--- config.mk ---
export PLATFORM = asap7
export DESIGN_NAME = mem_seq_control_flat
export DESIGN_NICKNAME = d
export VERILOG_FILES = /design/src/rtl/mem_seq_control_pkg.sv /design/src/rtl/mem_seq_control_if.sv /design/src/rtl/mem_seq_control_word_counter.sv /design/src/rtl/mem_seq_control.sv /design/src/flat_wrapper.sv
export SDC_FILE = /design/constraint.sdc
export NUM_CORES = 1
export LEC_CHECK = 0
export BUFFER_PORTS_ARGS = -buffer_cell BUFx4_ASAP7_75t_R
export CAP_MARGIN = 25
export CORE_MARGIN = 1.2
export CORE_UTILIZATION = 35
export CORNER = BC
export DETAILED_ROUTE_END_ITERATION = 16
export GPL_TIMING_DRIVEN = 0
export PLACE_DENSITY = 0.73
export SLEW_MARGIN = 10
export SYNTH_ARGS = -nofsm -noshare
export SYNTH_HDL_FRONTEND = slang
export SYNTH_SLANG_ARGS = --single-unit
--- constraint.sdc ---
# times in ps, capacitances in fF
create_clock -name clk -period 210 [get_ports clk]
set_clock_uncertainty 20 [all_clocks]
set_input_delay 31.5 -clock clk [delete_from_list [all_inputs] [get_ports clk]]
set_output_delay 31.5 -clock clk [all_outputs]
set_load 0.5 [all_outputs]
--- src/rtl/mem_seq_control_pkg.sv ---
// Shared types for the memory-stage stack sequencer.
// State/op encodings and the op-to-word-count mapping.
package mem_seq_pkg;

    typedef enum logic [1:0] {
        IDLE = 2'd0,
        XFER = 2'd1,
        JUMP = 2'd2
    } state_e;

    typedef enum logic [1:0] {
        OP_CALL = 2'b00,
        OP_RET  = 2'b01,
        OP_INT  = 2'b10,
        OP_RTI  = 2'b11
    } op_e;

    // Words moved on the stack for a given operation.
    function automatic int unsigned op_words(
        input op_e         op,
        input int unsigned call_w,
        input int unsigned ret_w,
        input int unsigned int_w,
        input int unsigned rti_w
    );
        int unsigned n;
        case (op)
            OP_CALL: n = call_w;
            OP_RET:  n = ret_w;
            OP_INT:  n = int_w;
            default: n = rti_w;
        endcase
        return n;
    endfunction

endpackage

--- src/rtl/mem_seq_control_if.sv ---
// Request/memory/jump bundle between the MEM-stage decode,
// the stack sequencer and the PC-select logic.
interface mem_seq_control_if
    import mem_seq_pkg::*;
#(
    parameter int CNT_W = 2
) ();

    logic             int_req;
    logic             rti;
    logic             ret;
    logic             call;
    logic             mem_ready;
    logic             extend;
    logic             busy;
    logic             mem_push;
    logic             mem_pop;
    logic [CNT_W-1:0] word_idx;
    op_e              op;
    logic             jumpInt;
    logic             jumpRti;
    logic             jumpRet;
    logic             jumpCall;

    modport master (
        output int_req, rti, ret, call, mem_ready,
        input  extend, busy, mem_push, mem_pop, word_idx, op,
        input  jumpInt, jumpRti, jumpRet, jumpCall
    );

    modport slave (
        input  int_req, rti, ret, call, mem_ready,
        output extend, busy, mem_push, mem_pop, word_idx, op,
        output jumpInt, jumpRti, jumpRet, jumpCall
    );

endinterface

--- src/rtl/mem_seq_control_word_counter.sv ---
// Word counter for stack transfers: clears outside a transfer,
// advances on each accepted word, flags the final word.
module mem_word_counter #(
    parameter int CNT_W = 2
) (
    input  logic             clk,
    input  logic             rst,
    input  logic             clr,
    input  logic             en,
    input  logic [CNT_W-1:0] last_idx,
    output logic [CNT_W-1:0] count,
    output logic             last
);

    logic [CNT_W-1:0] count_q;
    logic [CNT_W-1:0] count_d;

    assign last  = (count_q == last_idx);
    assign count = count_q;

    // Next count: hold on wait states, return to 0 after the last word.
    always_comb begin
        count_d = count_q;
        if (clr) begin
            count_d = '0;
        end else if (en) begin
            count_d = last ? '0 : count_q + CNT_W'(1);
        end
    end

    // Counter register.
    always_ff @(posedge clk or negedge rst) begin
        if (!rst) begin
            count_q <= '0;
        end else begin
            count_q <= count_d;
        end
    end

endmodule

--- src/rtl/mem_seq_control.sv ---
// MEM-stage sequencer for INT/RTI/RET/CALL stack transfers:
// stalls upstream, steps words on mem_ready, then strobes a jump.
module mem_seq_control
    import mem_seq_pkg::*;
#(
    parameter int          CNT_W      = 2,
    parameter int unsigned INT_WORDS  = 2,
    parameter int unsigned RTI_WORDS  = 2,
    parameter int unsigned RET_WORDS  = 1,
    parameter int unsigned CALL_WORDS = 1
) (
    input logic              clk,
    input logic              rst,
    mem_seq_control_if.slave bus
);

    localparam int unsigned MAX_WORDS = 2 ** CNT_W;

    if (INT_WORDS > MAX_WORDS || RTI_WORDS > MAX_WORDS ||
        RET_WORDS > MAX_WORDS || CALL_WORDS > MAX_WORDS) begin : g_bad_words
        $error("mem_seq_control: word count exceeds 2**CNT_W");
    end

    state_e           state_q;
    state_e           state_d;
    op_e              op_q;
    op_e              op_d;
    op_e              req_op;
    logic             req_any;
    logic [CNT_W:0]   req_n;
    logic [CNT_W:0]   cur_n;
    logic [CNT_W-1:0] last_idx;
    logic [CNT_W-1:0] count;
    logic             last;
    logic             in_idle;
    logic             in_xfer;
    logic             in_jump;
    logic             is_push;

    // Pick the winning request: int > rti > ret > call.
    always_comb begin
        req_any = bus.int_req | bus.rti | bus.ret | bus.call;
        req_op  = OP_CALL;
        if (bus.int_req) begin
            req_op = OP_INT;
        end else if (bus.rti) begin
            req_op = OP_RTI;
        end else if (bus.ret) begin
            req_op = OP_RET;
        end
    end

    assign req_n = (CNT_W+1)'(op_words(req_op, CALL_WORDS,
                                       RET_WORDS, INT_WORDS, RTI_WORDS));
    assign cur_n = (CNT_W+1)'(op_words(op_q, CALL_WORDS,
                                       RET_WORDS, INT_WORDS, RTI_WORDS));
    assign last_idx = CNT_W'(cur_n - (CNT_W+1)'(1));

    assign in_idle = (state_q == IDLE);
    assign in_xfer = (state_q == XFER);
    assign in_jump = (state_q == JUMP);

    mem_word_counter #(
        .CNT_W (CNT_W)
    ) u_cnt (
        .clk      (clk),
        .rst      (rst),
        .clr      (!in_xfer),
        .en       (in_xfer && bus.mem_ready),
        .last_idx (last_idx),
        .count    (count),
        .last     (last)
    );

    // Next state and op latch; requests only sampled in IDLE.
    always_comb begin
        state_d = state_q;
        op_d    = op_q;
        case (state_q)
            IDLE: begin
                if (req_any) begin
                    op_d    = req_op;
                    state_d = (req_n == '0) ? JUMP : XFER;
                end
            end
            XFER: begin
                if (bus.mem_ready && last) begin
                    state_d = JUMP;
                end
            end
            JUMP:    state_d = IDLE;
            default: state_d = IDLE;
        endcase
    end

    // State and latched operation registers.
    always_ff @(posedge clk or negedge rst) begin
        if (!rst) begin
            state_q <= IDLE;
            op_q    <= OP_CALL;
        end else begin
            state_q <= state_d;
            op_q    <= op_d;
        end
    end

    // Output decode; extend in IDLE is gated by reset so it is 0 under rst.
    always_comb begin
        is_push       = (op_q == OP_CALL) || (op_q == OP_INT);
        bus.extend    = in_xfer || (in_idle && rst && req_any);
        bus.busy      = !in_idle;
        bus.mem_push  = in_xfer && is_push;
        bus.mem_pop   = in_xfer && !is_push;
        bus.word_idx  = in_xfer ? count : '0;
        bus.op        = op_q;
        bus.jumpInt   = in_jump && (op_q == OP_INT);
        bus.jumpRti   = in_jump && (op_q == OP_RTI);
        bus.jumpRet   = in_jump && (op_q == OP_RET);
        bus.jumpCall  = in_jump && (op_q == OP_CALL);
    end

endmodule

--- src/flat_wrapper.sv ---
// flat-port wrapper written by rule: the top's interface ports become plain ports
module mem_seq_control_flat import mem_seq_pkg::*;
#(
    parameter int          CNT_W      = 2,
    parameter int unsigned INT_WORDS  = 2,
    parameter int unsigned RTI_WORDS  = 2,
    parameter int unsigned RET_WORDS  = 1,
    parameter int unsigned CALL_WORDS = 1
)
  (clk, rst, bus_int_req, bus_rti, bus_ret, bus_call, bus_mem_ready, bus_extend, bus_busy, bus_mem_push, bus_mem_pop, bus_word_idx, bus_op, bus_jumpInt, bus_jumpRti, bus_jumpRet, bus_jumpCall);
  mem_seq_control_if #(.CNT_W(CNT_W)) bus_i ();
  input logic clk;
  input logic rst;
  input wire logic [$bits(bus_i.int_req)-1:0] bus_int_req;
  input wire logic [$bits(bus_i.rti)-1:0] bus_rti;
  input wire logic [$bits(bus_i.ret)-1:0] bus_ret;
  input wire logic [$bits(bus_i.call)-1:0] bus_call;
  input wire logic [$bits(bus_i.mem_ready)-1:0] bus_mem_ready;
  output wire logic [$bits(bus_i.extend)-1:0] bus_extend;
  output wire logic [$bits(bus_i.busy)-1:0] bus_busy;
  output wire logic [$bits(bus_i.mem_push)-1:0] bus_mem_push;
  output wire logic [$bits(bus_i.mem_pop)-1:0] bus_mem_pop;
  output wire logic [$bits(bus_i.word_idx)-1:0] bus_word_idx;
  output wire logic [$bits(bus_i.op)-1:0] bus_op;
  output wire logic [$bits(bus_i.jumpInt)-1:0] bus_jumpInt;
  output wire logic [$bits(bus_i.jumpRti)-1:0] bus_jumpRti;
  output wire logic [$bits(bus_i.jumpRet)-1:0] bus_jumpRet;
  output wire logic [$bits(bus_i.jumpCall)-1:0] bus_jumpCall;
  assign bus_i.int_req = bus_int_req;
  assign bus_i.rti = bus_rti;
  assign bus_i.ret = bus_ret;
  assign bus_i.call = bus_call;
  assign bus_i.mem_ready = bus_mem_ready;
  assign bus_extend = bus_i.extend;
  assign bus_busy = bus_i.busy;
  assign bus_mem_push = bus_i.mem_push;
  assign bus_mem_pop = bus_i.mem_pop;
  assign bus_word_idx = bus_i.word_idx;
  assign bus_op = bus_i.op;
  assign bus_jumpInt = bus_i.jumpInt;
  assign bus_jumpRti = bus_i.jumpRti;
  assign bus_jumpRet = bus_i.jumpRet;
  assign bus_jumpCall = bus_i.jumpCall;
  mem_seq_control #(.CNT_W(CNT_W), .INT_WORDS(INT_WORDS), .RTI_WORDS(RTI_WORDS), .RET_WORDS(RET_WORDS), .CALL_WORDS(CALL_WORDS)) u_core (.clk(clk), .rst(rst), .bus(bus_i));
endmodule
# Word level (Yosys, flattened, before mapping)
# Index checks and enable logic that the tools add are counted.
[word_totals] out_inout_bits=12 input_bits=7 wordCells=53 regBits=6
[classes] n_reduce_logical=22 n_eq_ne=10 bitwise=3 add_sub_neg=2 mux=13
[op_table] operator="$mux 2" count=11
[op_table] operator="$logic_and 1x1->1" count=10
[op_table] operator="$eq 2x1->1 const B" count=3
[op_table] operator="$eq 2x2->1 const B" count=3
[op_table] operator="$logic_not 2->1" count=3
[op_table] operator="$ne 2x2->1 const B" count=2
[op_table] operator="$pmux 2 s2" count=1
[op_table] operator="$reduce_and 2->1" count=2
[op_table] operator="$reduce_or 2->1" count=2
[op_table] operator="$logic_not 3->1" count=1
[op_table] operator="$or 1x1->1" count=3
[op_table] operator="$add 2x1->2 const B" count=1
[op_table] operator="$eq 2x2->1" count=1
[op_table] operator="$logic_not 1->1" count=2
[op_table] operator="$logic_or 1x1->1" count=2
[op_table] operator="$ne 2x1->1 const B" count=1
[op_table] operator="$sub 2x1->2 const B" count=1
[op_table] operator="$mux 1" count=1

# Logic depth before layout (Yosys ltp)
# Gate-level depths: netlist of run 1.
[logic_depth] depth_word=10 ltp_mapped=4 ltp_nobuf=3

# Hierarchy
# Synthesis of run 1 repeated with hierarchy kept, for this count alone.
[hier_totals] hier_cells=56 area_unflattened_um2=6.969
[by_module_without_submodules] module="mem_seq_control" area_each_um2=4.578 n_inst=1 cells_per_inst=38
[by_module_without_submodules] module="mem_word_counter" area_each_um2=2.391 n_inst=1 cells_per_inst=18

# Least setup slack after synthesis of run 1
# No wires, ideal clock.
[synth_path] path_type="register to output" start="register u_core.state_q[1]" end="output port bus_jumpCall" t_arrival_ps=102.0 path_buffers=1 path_stages_with_launch=4 slack_ps=56.5 required_ps=158.5 path_cell_list="DFFASRHQNx1 BUFx3 INVx1 AND4x1"
[synth_via] elab_chain_len=2
[synth_lines] element="from (decl)" line_no="mem_seq_control.sv:24" rtl="state_e state_q;"
[synth_lines] element="from (signal assigned)" line_no="mem_seq_control.sv:102" rtl="state_q <= state_d;"
[synth_lines] element="$eq 2x2->1" line_no="mem_seq_control.sv:61" rtl="assign in_jump = (state_q == JUMP);"
[synth_lines] element="$logic_and 1x1->1" line_no="mem_seq_control.sv:119" rtl="bus.jumpCall = in_jump && (op_q == OP_CALL);"
[synth_lines] element="to (decl)" line_no="flat_wrapper.sv:28" rtl="output wire logic [$bits(bus_i.jumpCall)-1:0] bus_jumpCall;"
# No other way between the ends.

# Worst setup path after layout of run 1
# Same ends and word-level chain as after synthesis.

==> run summary, run 1 <==
Cell type contributing the most total cell area after synthesis: DFFASRHQNx1. The routed length per placed instance is 1.25 um. For this block, the routed nets add up to 134 um of wire. The floorplan step set the die width to 6.64 um.

The maximum clock rate is 4880 MHz. The largest single stage delay on the critical path is 48 ps. The type of the tightest min-delay check is in2reg. The distinct cell type count after synthesis is 23, and the total length of routed M3 wires is 55 um. At the end of routability-driven placement, the weighted congestion stood at 0.457. The final-report max-slew violation count is 0, and the layout cell share with drive strength beyond 1 is 49.4%. 0 antenna diodes ended up in the layout. The critical path is of the reg2out type. The total power per unit cell area works out to 33,900 mW/mm^2. The area growth from synthesis to layout is 54.2%. The tools report the global-route wire length before repair as 214 um. During placement, the flow inserted port buffers numbering 18. After synthesis the cells add up to 6.30 sq um. The run gives 6 as the CTS sink count. Data on the critical path is required at its endpoint by 159 ps. For the pin with the worst max-slew slack, the measured transition is 39.4 ps.

Using the TritonRoute via totals, the vias-per-cell ratio works out to 5.13. The number of top-level pins was 19. In the final timing run, aggregate negative setup slack is 0 ps. After synthesis the netlist holds a flip-flop and latch count of 6.

Across the VDD grid, the largest voltage drop is 8.41 mV. The worst setup path is captured at a primary output. The buffer and inverter count on the worst path was 3; the highest fanout seen on the critical path was 10. The initial utilization of the core area, before any placement, comes to 37.4%. The die covers 44.1 sq um. The cell family contributing the most delay on the critical path is buffers and inverters. Sorting the synthesized cells by area gives the leading types as DFFASRHQNx1, AND4x1, AND3x1, INVx1, NAND3x2. Combinational logic burns 64.5% of the power. Count of antenna-violating nets left after detailed routing: 0. The top cell type's share of synthesized area works out to 36.1%.

The Yosys warning count was 1; the row count was 15. The vertical extent of the die is 6.64 um, and the net load switching power is 124 uW. The later pin in the worst-skew pair is clocked with a latency of 26 ps. For the final number of setup-violating endpoints, the log shows 0.

The total overflow reported by the global router is 0, and the total via count in the routed design is 549. The fraction of power consumed by sequential logic is 25.3%, and the first-iteration detailed-routing DRC count is 23. Setup repair after global routing left no endpoint under its margin.

The critical path goes through BUFx4f, INVx1, AND4x1, BUFx4. Synthesis produced 48 cells. The total internal power is 205 uW. Once detailed placement completed, the half-perimeter wirelength came to 108 um.

H-tree level count: 1. Net switching is 37.6% of the power. Data arrives at the worst endpoint at 153 ps. The M2 routed wirelength after detailed routing was 52 um.

The cell at the root of the clock tree was BUFx2. The tools report the launching element type of the critical path as a flip-flop. Clock-pin slew was measured on the worst setup and hold paths at 9 ps. For this design the static power due to leakage is 0.00564 uW.

In this run the deepest clock path goes through 2 buffers. For the worst hold slack, the log shows 5.68 ps. The detailed-routed wire length on M4 was 13 um.

Sequential cells were found to cover 36.1% of the synthesized design area. The clock buffer count from CTS is 3. The count of final hold-check violations came out at 0.

The largest net degree at the start of global routing came out at 11. TritonCTS built the clock tree. In this run the mean area of a mapped cell was 0.131 sq um. The logs give 517 for the via count of the first global-routing pass and 87.7% for the worst slew margin relative to its limit.

Measured on the finished design, the core utilization comes to 57.7%. The fraction of the cycle the final worst path needs came out at 97.5%. For the residual DRC count, the log shows 0. The global-route usage over all layers is 4.06%, and the core area is 16.8 sq um. Clock network fraction of total power: 10.3%. The flow ran to the end, and the final reports show no timing, DRC or antenna violations. Subtracting the final worst setup slack from the clock period gives 205 ps. After the last flow step, the layout net total stands at 86.

For the iteration count of the initial detailed-routing pass, the log shows 2. Across the run, the number of max-cap violations was 0. The slowest library cell on the worst path is DFFASRHQNx1.
## per-stage QoR
step                      power, uW  cell area, sq um  setup WS (ps)  instances
after floorplan                 220              6.52           56.5         53
after global placement          289              9.23           23.0        101
after detailed placement        289              9.23           22.3        101
after CTS                       324              9.59           3.01        106
after global routing            343              9.71         0.0497        107
final                           329              9.71           5.16        107
## synthesized netlist by cell type
| library cell | instances |
|---|---|
| AND2x2 | 2 |
| AND3x1 | 4 |
| AND4x1 | 6 |
| AND5x1 | 1 |
| AO21x1 | 1 |
| AO22x2 | 1 |
| AOI21x1 | 2 |
| BUFx3 | 2 |
| BUFx6f | 1 |
| DFFASRHQNx1 | 6 |
| INVx1 | 7 |
| INVx2 | 1 |
| INVx3 | 1 |
| NAND2x1 | 1 |
| NAND3x2 | 1 |
| NOR2x1 | 2 |
| OA211x2 | 2 |
| OA21x2 | 2 |
| OAI21x1 | 1 |
| OR4x1 | 1 |
| OR4x2 | 1 |
| TIEHIx1 | 1 |
| XNOR2x1 | 1 |
## worst register-to-register path, delay by kind of cell (launching register included)
kind,cells,stage delay [ps]
buf+inv,2,33
flops,1,41
simple gates,2,41
## cells by family (layout without fill, tap and decap cells)
logic type,count (synthesis),in the layout,synth area share [%]
and+or+nand+nor,19,19,32.2
other,1,6,0.694
xor gates and xnor gates,1,1,2.78
DFF,6,6,36.1
AOI/OAI and AO/OA,9,9,16.2
buffers and inverters,12,36,12.0
## layout by cell type (no fill, tap or decap), drive strengths merged
cell	n
BUF	27
INV	9
AND4	6
DFFASRHQN	6
TIEHI	6
AND3	4
AND2	2
NOR2	2
AOI21	2
OA211	2
OA21	2
OR4	2
NAND2	1
AO21	1
XNOR2	1
OAI21	1
NAND3	1
AND5	1
AO22	1
## what timing repair did
| item | CTS | global route |
|---|---|---|
| gates resized for setup | 0 | 1 |
| hold buffers | 2 | 0 |
| setup buffers | 0 | 1 |
| endpoints found under the hold margin | 6 | 0 |
| endpoints found under the setup margin | 0 | 4 |
## cell type report
| cell class | count | area (sq um) |
|---|---|---|
| fill | 100 | 7.13 |
| clock buffer | 3 | 0.219 |
| inverter | 9 | 0.437 |
| buffer | 3 | 0.350 |
| tie | 6 | 0.262 |
| timing repair buffer | 21 | 2.07 |
| multi-input combinational | 29 | 3.22 |
| tap | 30 | 0.875 |
| sequential | 6 | 2.27 |
## worst paths after layout
kind,from,slack (ps),endpoint,cells past startpoint
setup / recovery,u_core.state_q[1],5,bus_jumpCall,4
hold / removal,bus_mem_ready,6,u_core.state_q[1],2
setup reg to reg,u_core.state_q[0],60,u_core.state_q[1],4
hold reg to reg,u_core.bus.op[1],33,u_core.bus.op[1],2
max in group asynchronous,rst,149,u_core.state_q[1],3
min in group asynchronous,rst,9,u_core.state_q[0],3
## flip-flops by register name (all words and copies together), names as in the netlist
signal,cells
u_core.bus.op,2
u_core.state_q,2
u_core.u_cnt.count,2
## power groups by stage
stage	registers, uW	logic, uW	clock network [uW]
finish	83.2	212	33.8
global route	84.5	222	36.9
CTS	83.0	207	34.1
detailed placement	83.7	206	0
global placement	83.8	205	0
floorplan	80.8	139	0
## layer usage
layer / GRT usage (%) / vias to the layer above / share of wire (%)
M1: - / 217 / -
M2: 8.17 / 284 / 39
M3: 6.56 / 34 / 41
M4: 2.15 / 14 / 9.7
M5: 3.53 / 0 / 9.0
M6: 0 / 0 / 0
M7: 0 / - / 0
Note: power is estimated with default switching activity, not from simulation.
==> run 2: changes to the inputs <==
Settings changed: RECOVER_POWER set to 25.
Clock period 210 ps to 200 ps, I/O delays scaled along.
==> run 2 against run 1 <==
Effect of this change:
- first-iteration DRC count fell by 26%
- combinational power up 18%
- count of clock-buffer cells in the layout is the same
- register-to-register slack worse by 7 ps
- worst hold slack got worse by 1.6 ps
- setup slack improved by 0.80 ps
==> run summary, run 2 (synthesized netlist as in run 1, its figures left out) <==
The run finished with clean final reports. The start point of the critical path is u_core.state_q[0]. The layout cell share with drive strength beyond 1 works out to 52.4%.

The worst slew margin relative to its limit is 87.6%. The launch instance of the worst register-to-register path is u_core.u_cnt.count[0]. The tools report the kind of end point of the critical path as a primary output.

The number of top-level pins was 19. The fraction of power consumed by sequential logic was 23.3%. The quantity of I/O buffers inserted on ports was 18; the routed via count divided by cell count was 5.01. The logs give 8.93 mV for the peak ir drop on the vdd network and 0 for the count of antenna diodes in the layout. The endpoint identified for the worst register-to-register timing path is u_core.u_cnt.count[1]. Leading cell type in the layout, fill and taps excluded: BUFx4. Data on the critical path arrives at its endpoint at 144 ps.

Summed over all layers, the global routing overflow is 0. No sink is reached through more buffers than the 2 on the longest clock path. After layout, the worst setup slack is 5.96 ps.

The switching portion of total power works out to 36.3%. Compared with the post-synthesis result, the final layout area differs by 61.6%. The vertical extent of the die is 6.64 um, and the share of power burned in combinational logic is 67.2%.

TritonCTS built the clock tree. Timing would allow up to 5150 MHz. For the pin with the worst max-slew slack, the measured transition is 39.7 ps. For this configuration, the core starts out at a cell density of 37.4%. The run gives 6.63% as the M3 routing resource usage after global routing.

Count of antenna-violating nets left after detailed routing: 0. From left edge to right edge, the die measures 6.64 um. The iteration count of the initial detailed-routing pass was 2; the standby leakage power was 0.00623 uW.

The final-report max-slew violation count is 0, and the clock latency of the later-clocked register in the worst-skew pair is 26 ps. The internal power of the cells totals 238 uW. In the finished design, the share of the clock period the worst path needs comes to 97.0%. In the routed design, unresolved DRC markers number 0. STA classifies the critical path startpoint as a flip-flop. Global routing used 4.08% of the available tracks across all layers. Summed over all nets, wire length on M3 after detailed routing comes to 63 um.

After detailed routing, the M4 layer carries 13 um of wire. The HPWL after detailed placement is 108 um. The logs give 16.8 sq um for the core area and 0 for the number of max-capacitance violations reported. In this run the power density over the cells is 36,600 mW/mm^2.

At the worst endpoint, the required time is 150 ps. For the number of nets in the layout, the log shows 91. The die covers 44.1 sq um. End point of the critical path: bus_extend. The H-tree level count was 1. The type of the tightest min-delay check was in2reg. For the worst flop-to-flop path, the logic depth is 3. In the final routing, the length of wire on M2 measures 52 um. For the M4 usage, the log shows 2.15%. The final weighted congestion of routability-driven global placement was 0.457; the first-iteration detailed-routing DRC count was 17. The critical path is of the reg2out type. The number of clock buffers added by TritonCTS is 3. The clock network accounts for 9.5% of the total power.

The routed layout has 561 vias. The global-route wire length before repair was 214 um; the routed length per placed instance was 1.27 um. After routing the design area is 10.2 sq um. In this run the worst path has a maximum fanout of 9.

The floorplan has 15 rows. The net load switching power is 135 uW, and the post-placement worst setup slack is 15.3 ps. In this run the most used layer during global routing was M2. For this run, global-route usage on M2 was measured as 8.17%. The cell at the root of the clock tree is BUFx2. The final critical-path required period was 194 ps; the count of final hold-check violations was 0. In this run the cell area measured after placement is 9.23 sq um.

Across all register-to-register paths, the minimum setup slack is 53 ps. Setup violations remaining at the end of the flow were counted as 0. The logs give 11 for the largest net degree at the start of global routing and 524 for the via count of the first global-routing pass. Leaving out fill and tap cells, the most frequent cells in the layout are BUFx4, INVx1, BUFx3.

Clock tree synthesis found a total of 6 sinks. Summed over all layers, the routed wires come to 142 um. The CTS clock-pin slew for the worst setup and hold paths was 9 ps.
-- run 2: changes by cell type in the layout (fill, tap and decap cells not counted), sizes merged --
cell	change
BUF	+5
-- run 2: worst max-delay path, stage by stage (launching register included) --
cell,delay (ps)
DFFASRHQNx1,41
BUFx6f,17
INVx3,10
AO21x1,17
AND2x2,14
BUFx4,17
-- run 2: repair_timing --
item / in CTS / in global routing
gates resized for setup: 1 / 1
endpoints found under the hold margin: 6 / 0
setup endpoints to repair: 4 / 5
hold buffers: 2 / 0
setup buffers: 1 / 5
-- run 2: worst min-delay path by stage --
stage          cells after the start               endpoint  slack (ps)          start
6_report                           2      u_core.state_q[1]           4  bus_mem_ready
4_1_cts                            2      u_core.state_q[1]           4  bus_mem_ready
2_1_floorplan                      0       u_core.bus.op[0]          -7            rst
5_1_grt                            2      u_core.state_q[1]           3  bus_mem_ready
3_5_place_dp                       1  u_core.u_cnt.count[1]          13            rst
3_3_place_gp                       1  u_core.u_cnt.count[1]          13            rst
-- run 2: area by class of cell --
type	count	area, sq um
buffer	3	0.379
clock buffer	3	0.219
fill	102	6.66
inverter	9	0.437
multi-input combinational	29	3.22
sequential	6	2.27
tap	30	0.875
tie	6	0.262
timing repair buffer	26	2.51
-- run 2: power by group through the flow --
stage	Clock [uW]	Sequential (uW)	Combinational (uW)
2_1_floorplan	0	84.8	146
3_3_place_gp	0	88.0	216
3_5_place_dp	0	87.9	216
4_1_cts	35.8	86.1	225
5_1_grt	38.8	88.3	263
6_report	35.5	86.8	251
-- run 2: stage by stage --
stage               setup TNS, ps  util [%]  power (uW)  instances  hold WS [ps]
floorplan                       0         -         231         53         -6.90
global placement                0      54.8         304        101          12.6
detailed placement              0      54.8         304        101          12.8
CTS                             0      57.7         347        107          3.57
global route               -0.635      60.4         390        112          3.29
finish                          0      60.4         373        112          4.03
-- run 2: metal layers --
metal	vias to the layer above	share of wire [%]
M1	227	-
M2	291	37
M3	29	44
M4	14	9.2
M5	0	8.5
M6	0	0
M7	-	0
==> run 3: changes to the inputs <==
Settings changed: ABC_AREA set to 1.
==> run 3 against run 2 <==
Effect of this change:
- global-route usage is 0.092 points lower
- count of clock-buffer cells in the layout stayed put
- maximum frequency is 1.3% lower
- synthesized area is 3.2% higher
- worst hold slack worse by 3.7 ps
- clock power hardly changed
- sequential power is 6.0% higher
- first-iteration DRC count is 65% higher
- power is 18% higher
- critical endpoint unchanged
==> run summary, run 3 <==
The routed length per placed instance came out at 1.11 um. The buffer and inverter count on the worst path came out at 2. After global routing the overflow that remains totals 0. Sorting the synthesized cells by area gives the leading types as DFFASRHQNx1, NOR2x1, AND4x2, OAI21x1, NAND2x2. The tools report the area of placed instances as 9.43 sq um. Traced cell by cell, the critical path runs through BUFx3, NAND2x2, OAI21x1, BUFx4f.

For the pin with the worst max-slew slack, the measured transition is 40.1 ps. The top cell type's share of synthesized area is 35.0%, and the layout cell share with drive strength beyond 1 is 56.3%. During placement, the flow inserted port buffers numbering 18. The overall power after layout came out at 440 uW. The clock buffer count from CTS is 3, and the standby leakage power is 0.00613 uW.

The global-route usage over all layers is 3.99%, and the core area is 17.3 sq um. For the final standard cell area without fillers, the log shows 10.9 sq um. The maximum buffer depth of the clock tree came out at 2. During I/O placement, the number of pins put on the boundary was 19. The starting density of the core came out at 37.6%. The area added between synthesis and finish was 67.7%. The layout has 91 filler cells. The CTS clock-pin slew for the worst setup and hold paths was 9 ps; the CTS sink count was 6. The highest fanout seen on the critical path is 8, and the fraction of the cycle the final worst path needs is 98.3%. In the layout the commonest cells are BUFx4, NOR2x1, BUFx3. The first-iteration detailed-routing DRC count is 28. After synthesis, the mean cell area works out to 0.135 sq um. TritonCTS built the clock tree. The flow ran to the end, and the final reports show no timing, DRC or antenna violations. The number of max-capacitance violations reported was 0; the Yosys warning count was 1.

The H-tree level count was 1. The final-report max-slew violation count is 0. Summed over all layers, the routed wires come to 130 um. The critical path in this run is classified as reg2out.

Post-detailed-placement half-perimeter wirelength: 108 um. The count of antenna diodes in the layout is 0. Derived from the worst setup path, the maximum achievable clock frequency is 5080 MHz. The final number of setup-violating endpoints was 0; the cell area after technology mapping was 6.50 sq um.

Across the VDD grid, the largest voltage drop is 9.66 mV. The run gives 2 as the iteration count of the initial detailed-routing pass. The run gives 26 ps as the clock latency of the later-clocked register in the worst-skew pair. Broken down by cell family, the worst path's largest delay share belongs to flip-flops. The worst path needs 197 ps of the cycle, external delays included.

The routed design uses 67 um of M3 wire. In this run the clock root is driven by a BUFx2. The synthesized design contains 6 register bits. In the final layout, flip-flops and latches occupy 2.27 sq um. Cell type contributing the most total cell area after synthesis: DFFASRHQNx1. The tools report the combined area of the multi-input logic cells as 3.72 sq um.

The detailed router placed 551 vias in this run. The vertical extent of the die was 6.71 um; the count of antenna-violating nets left after detailed routing was 0. The library cell with the highest instance count after synthesis was NOR2x1. In this design, the stage delay of the slowest critical-path cell is 51 ps. The tools report the share of synthesized area occupied by flip-flops and latches as 35.0%.

The final layout contains 96 nets. In the final routing, the length of wire on M2 measures 45 um. Setup repair after global routing could not meet its margin everywhere. The first global-routing pass estimated 220 um of wire. After detailed routing, the number of remaining DRC violations is 0. Entering global routing, the biggest net connects 9 pins.

The slowest library cell on the worst path was DFFASRHQNx1. The commonest cells after synthesis are NOR2x1, DFFASRHQNx1, INVx1, AND4x2. Data arrives at the worst endpoint at 147 ps. STA classifies the critical path endpoint as a primary output. The width of the chip was 6.71 um; the required time at the worst-slack endpoint was 150 ps.

The floorplan step defined a die boundary enclosing 45.0 sq um. The total power per unit cell area was 40,300 mW/mm^2; the via count of the first global-routing pass was 576. In this run the worst hold path is classified as in2reg. The leading cell type in the layout, fill and taps excluded was BUFx4. The logs give 0.450 for the final weighted congestion of routability-driven global placement and 8 um for the detailed-routed wire length on M4. Measured against its own limit, the worst slew margin works out to 87.5%. After synthesis, the share of flip-flops with an asynchronous set or reset is 100%.

The tools report the count of final hold-check violations as 0. The routed via count divided by cell count is 4.71, and the distinct cell type count after synthesis is 21. The gate count of the mapped netlist was 48. For this run, the leading register cell type out of synthesis is DFFASRHQNx1. The worst setup path is launched from a flip-flop.

The tools report the row count as 15.
## run 3: cell type report
class | instances | share of cell area, %
Timing Repair Buffer | 31 | 28.2
Tie cell | 6 | 2.41
Inverter | 6 | 3.07
Clock buffer | 3 | 2.01
Sequential cell | 6 | 20.9
Multi-Input combinational cell | 34 | 34.1
Buffer | 1 | 1.34
Tap cell | 30 | 8.02
## run 3: cells by family (layout without fill, tap and decap cells)
family | Yosys count | after routing | synth area share, %
AO/OA/AOI/OAI | 11 | 11 | 19.3
XOR/XNOR | 1 | 1 | 2.47
buffers and inverters | 7 | 41 | 7.17
flip-flops | 6 | 6 | 35.0
other | 1 | 6 | 0.673
AND/OR/NAND/NOR | 22 | 22 | 35.4
## run 3: worst reg2reg max path, stage by stage, from the launching register on
cell	delay, ps
DFFASRHQNx1	52
BUFx6f	20
INVx5	6
NAND2x2	13
BUFx3	19
AOI21x1	16
AO21x2	18
## run 3: repair_timing
item	4_1_cts	5_1_grt
endpoints found under the hold margin	6	0
hold buffers	2	0
setup buffers	7	4
resized for setup	4	2
pin swaps	2	2
endpoints found under the setup margin	9	6
## run 3: per-layer routing
layer | global-route usage (%) | part of all wire (%)
M7 | 0 | 0
M6 | 0 | 0
M5 | 2.99 | 6.2
M4 | 1.07 | 6.2
M3 | 8.51 | 52
M2 | 6.97 | 35
## run 3: worst paths after layout
| kind | cells past startpoint | endpoint | start | slack (ps) |
|---|---|---|---|---|
| worst max-delay path | 4 | bus_extend | u_core.state_q[1] | 3 |
| worst min-delay path | 2 | u_core.u_cnt.count[1] | bus_mem_ready | 0.3 |
| worst max register to register | 6 | u_core.u_cnt.count[0] | u_core.state_q[0] | 23 |
| worst min register to register | 2 | u_core.u_cnt.count[1] | u_core.u_cnt.count[1] | 43 |
| max in group asynchronous | 3 | u_core.bus.op[0] | rst | 141 |
| min in group asynchronous | 3 | u_core.u_cnt.count[1] | rst | 7 |
## run 3: per-stage QoR
stage | setup WS (ps) | hold WS (ps) | instances | utilization [%] | setup TNS [ps]
6_report | 3.33 | 0.345 | 117 | 63.1 | 0
5_1_grt | -3.10 | 0.408 | 117 | 63.1 | -10.1
4_1_cts | 0.871 | 0.0763 | 113 | 60.9 | 0
3_5_place_dp | 8.39 | 12.9 | 101 | 54.6 | 0
3_3_place_gp | 9.21 | 12.8 | 101 | 54.6 | 0
2_1_floorplan | 35.0 | -6.90 | 53 | - | 0
## run 3: report_power, final
| part | internal [uW] | total (uW) | switching [uW] | leakage [uW] |
|---|---|---|---|---|
| clock | 19.9 | 35.5 | 15.6 | 0.000130 |
| combinational | 179 | 312 | 133 | 0.00534 |
| sequential | 68.7 | 92.0 | 23.3 | 0.000665 |
| total | 268 | 440 | 172 | 0.00613 |
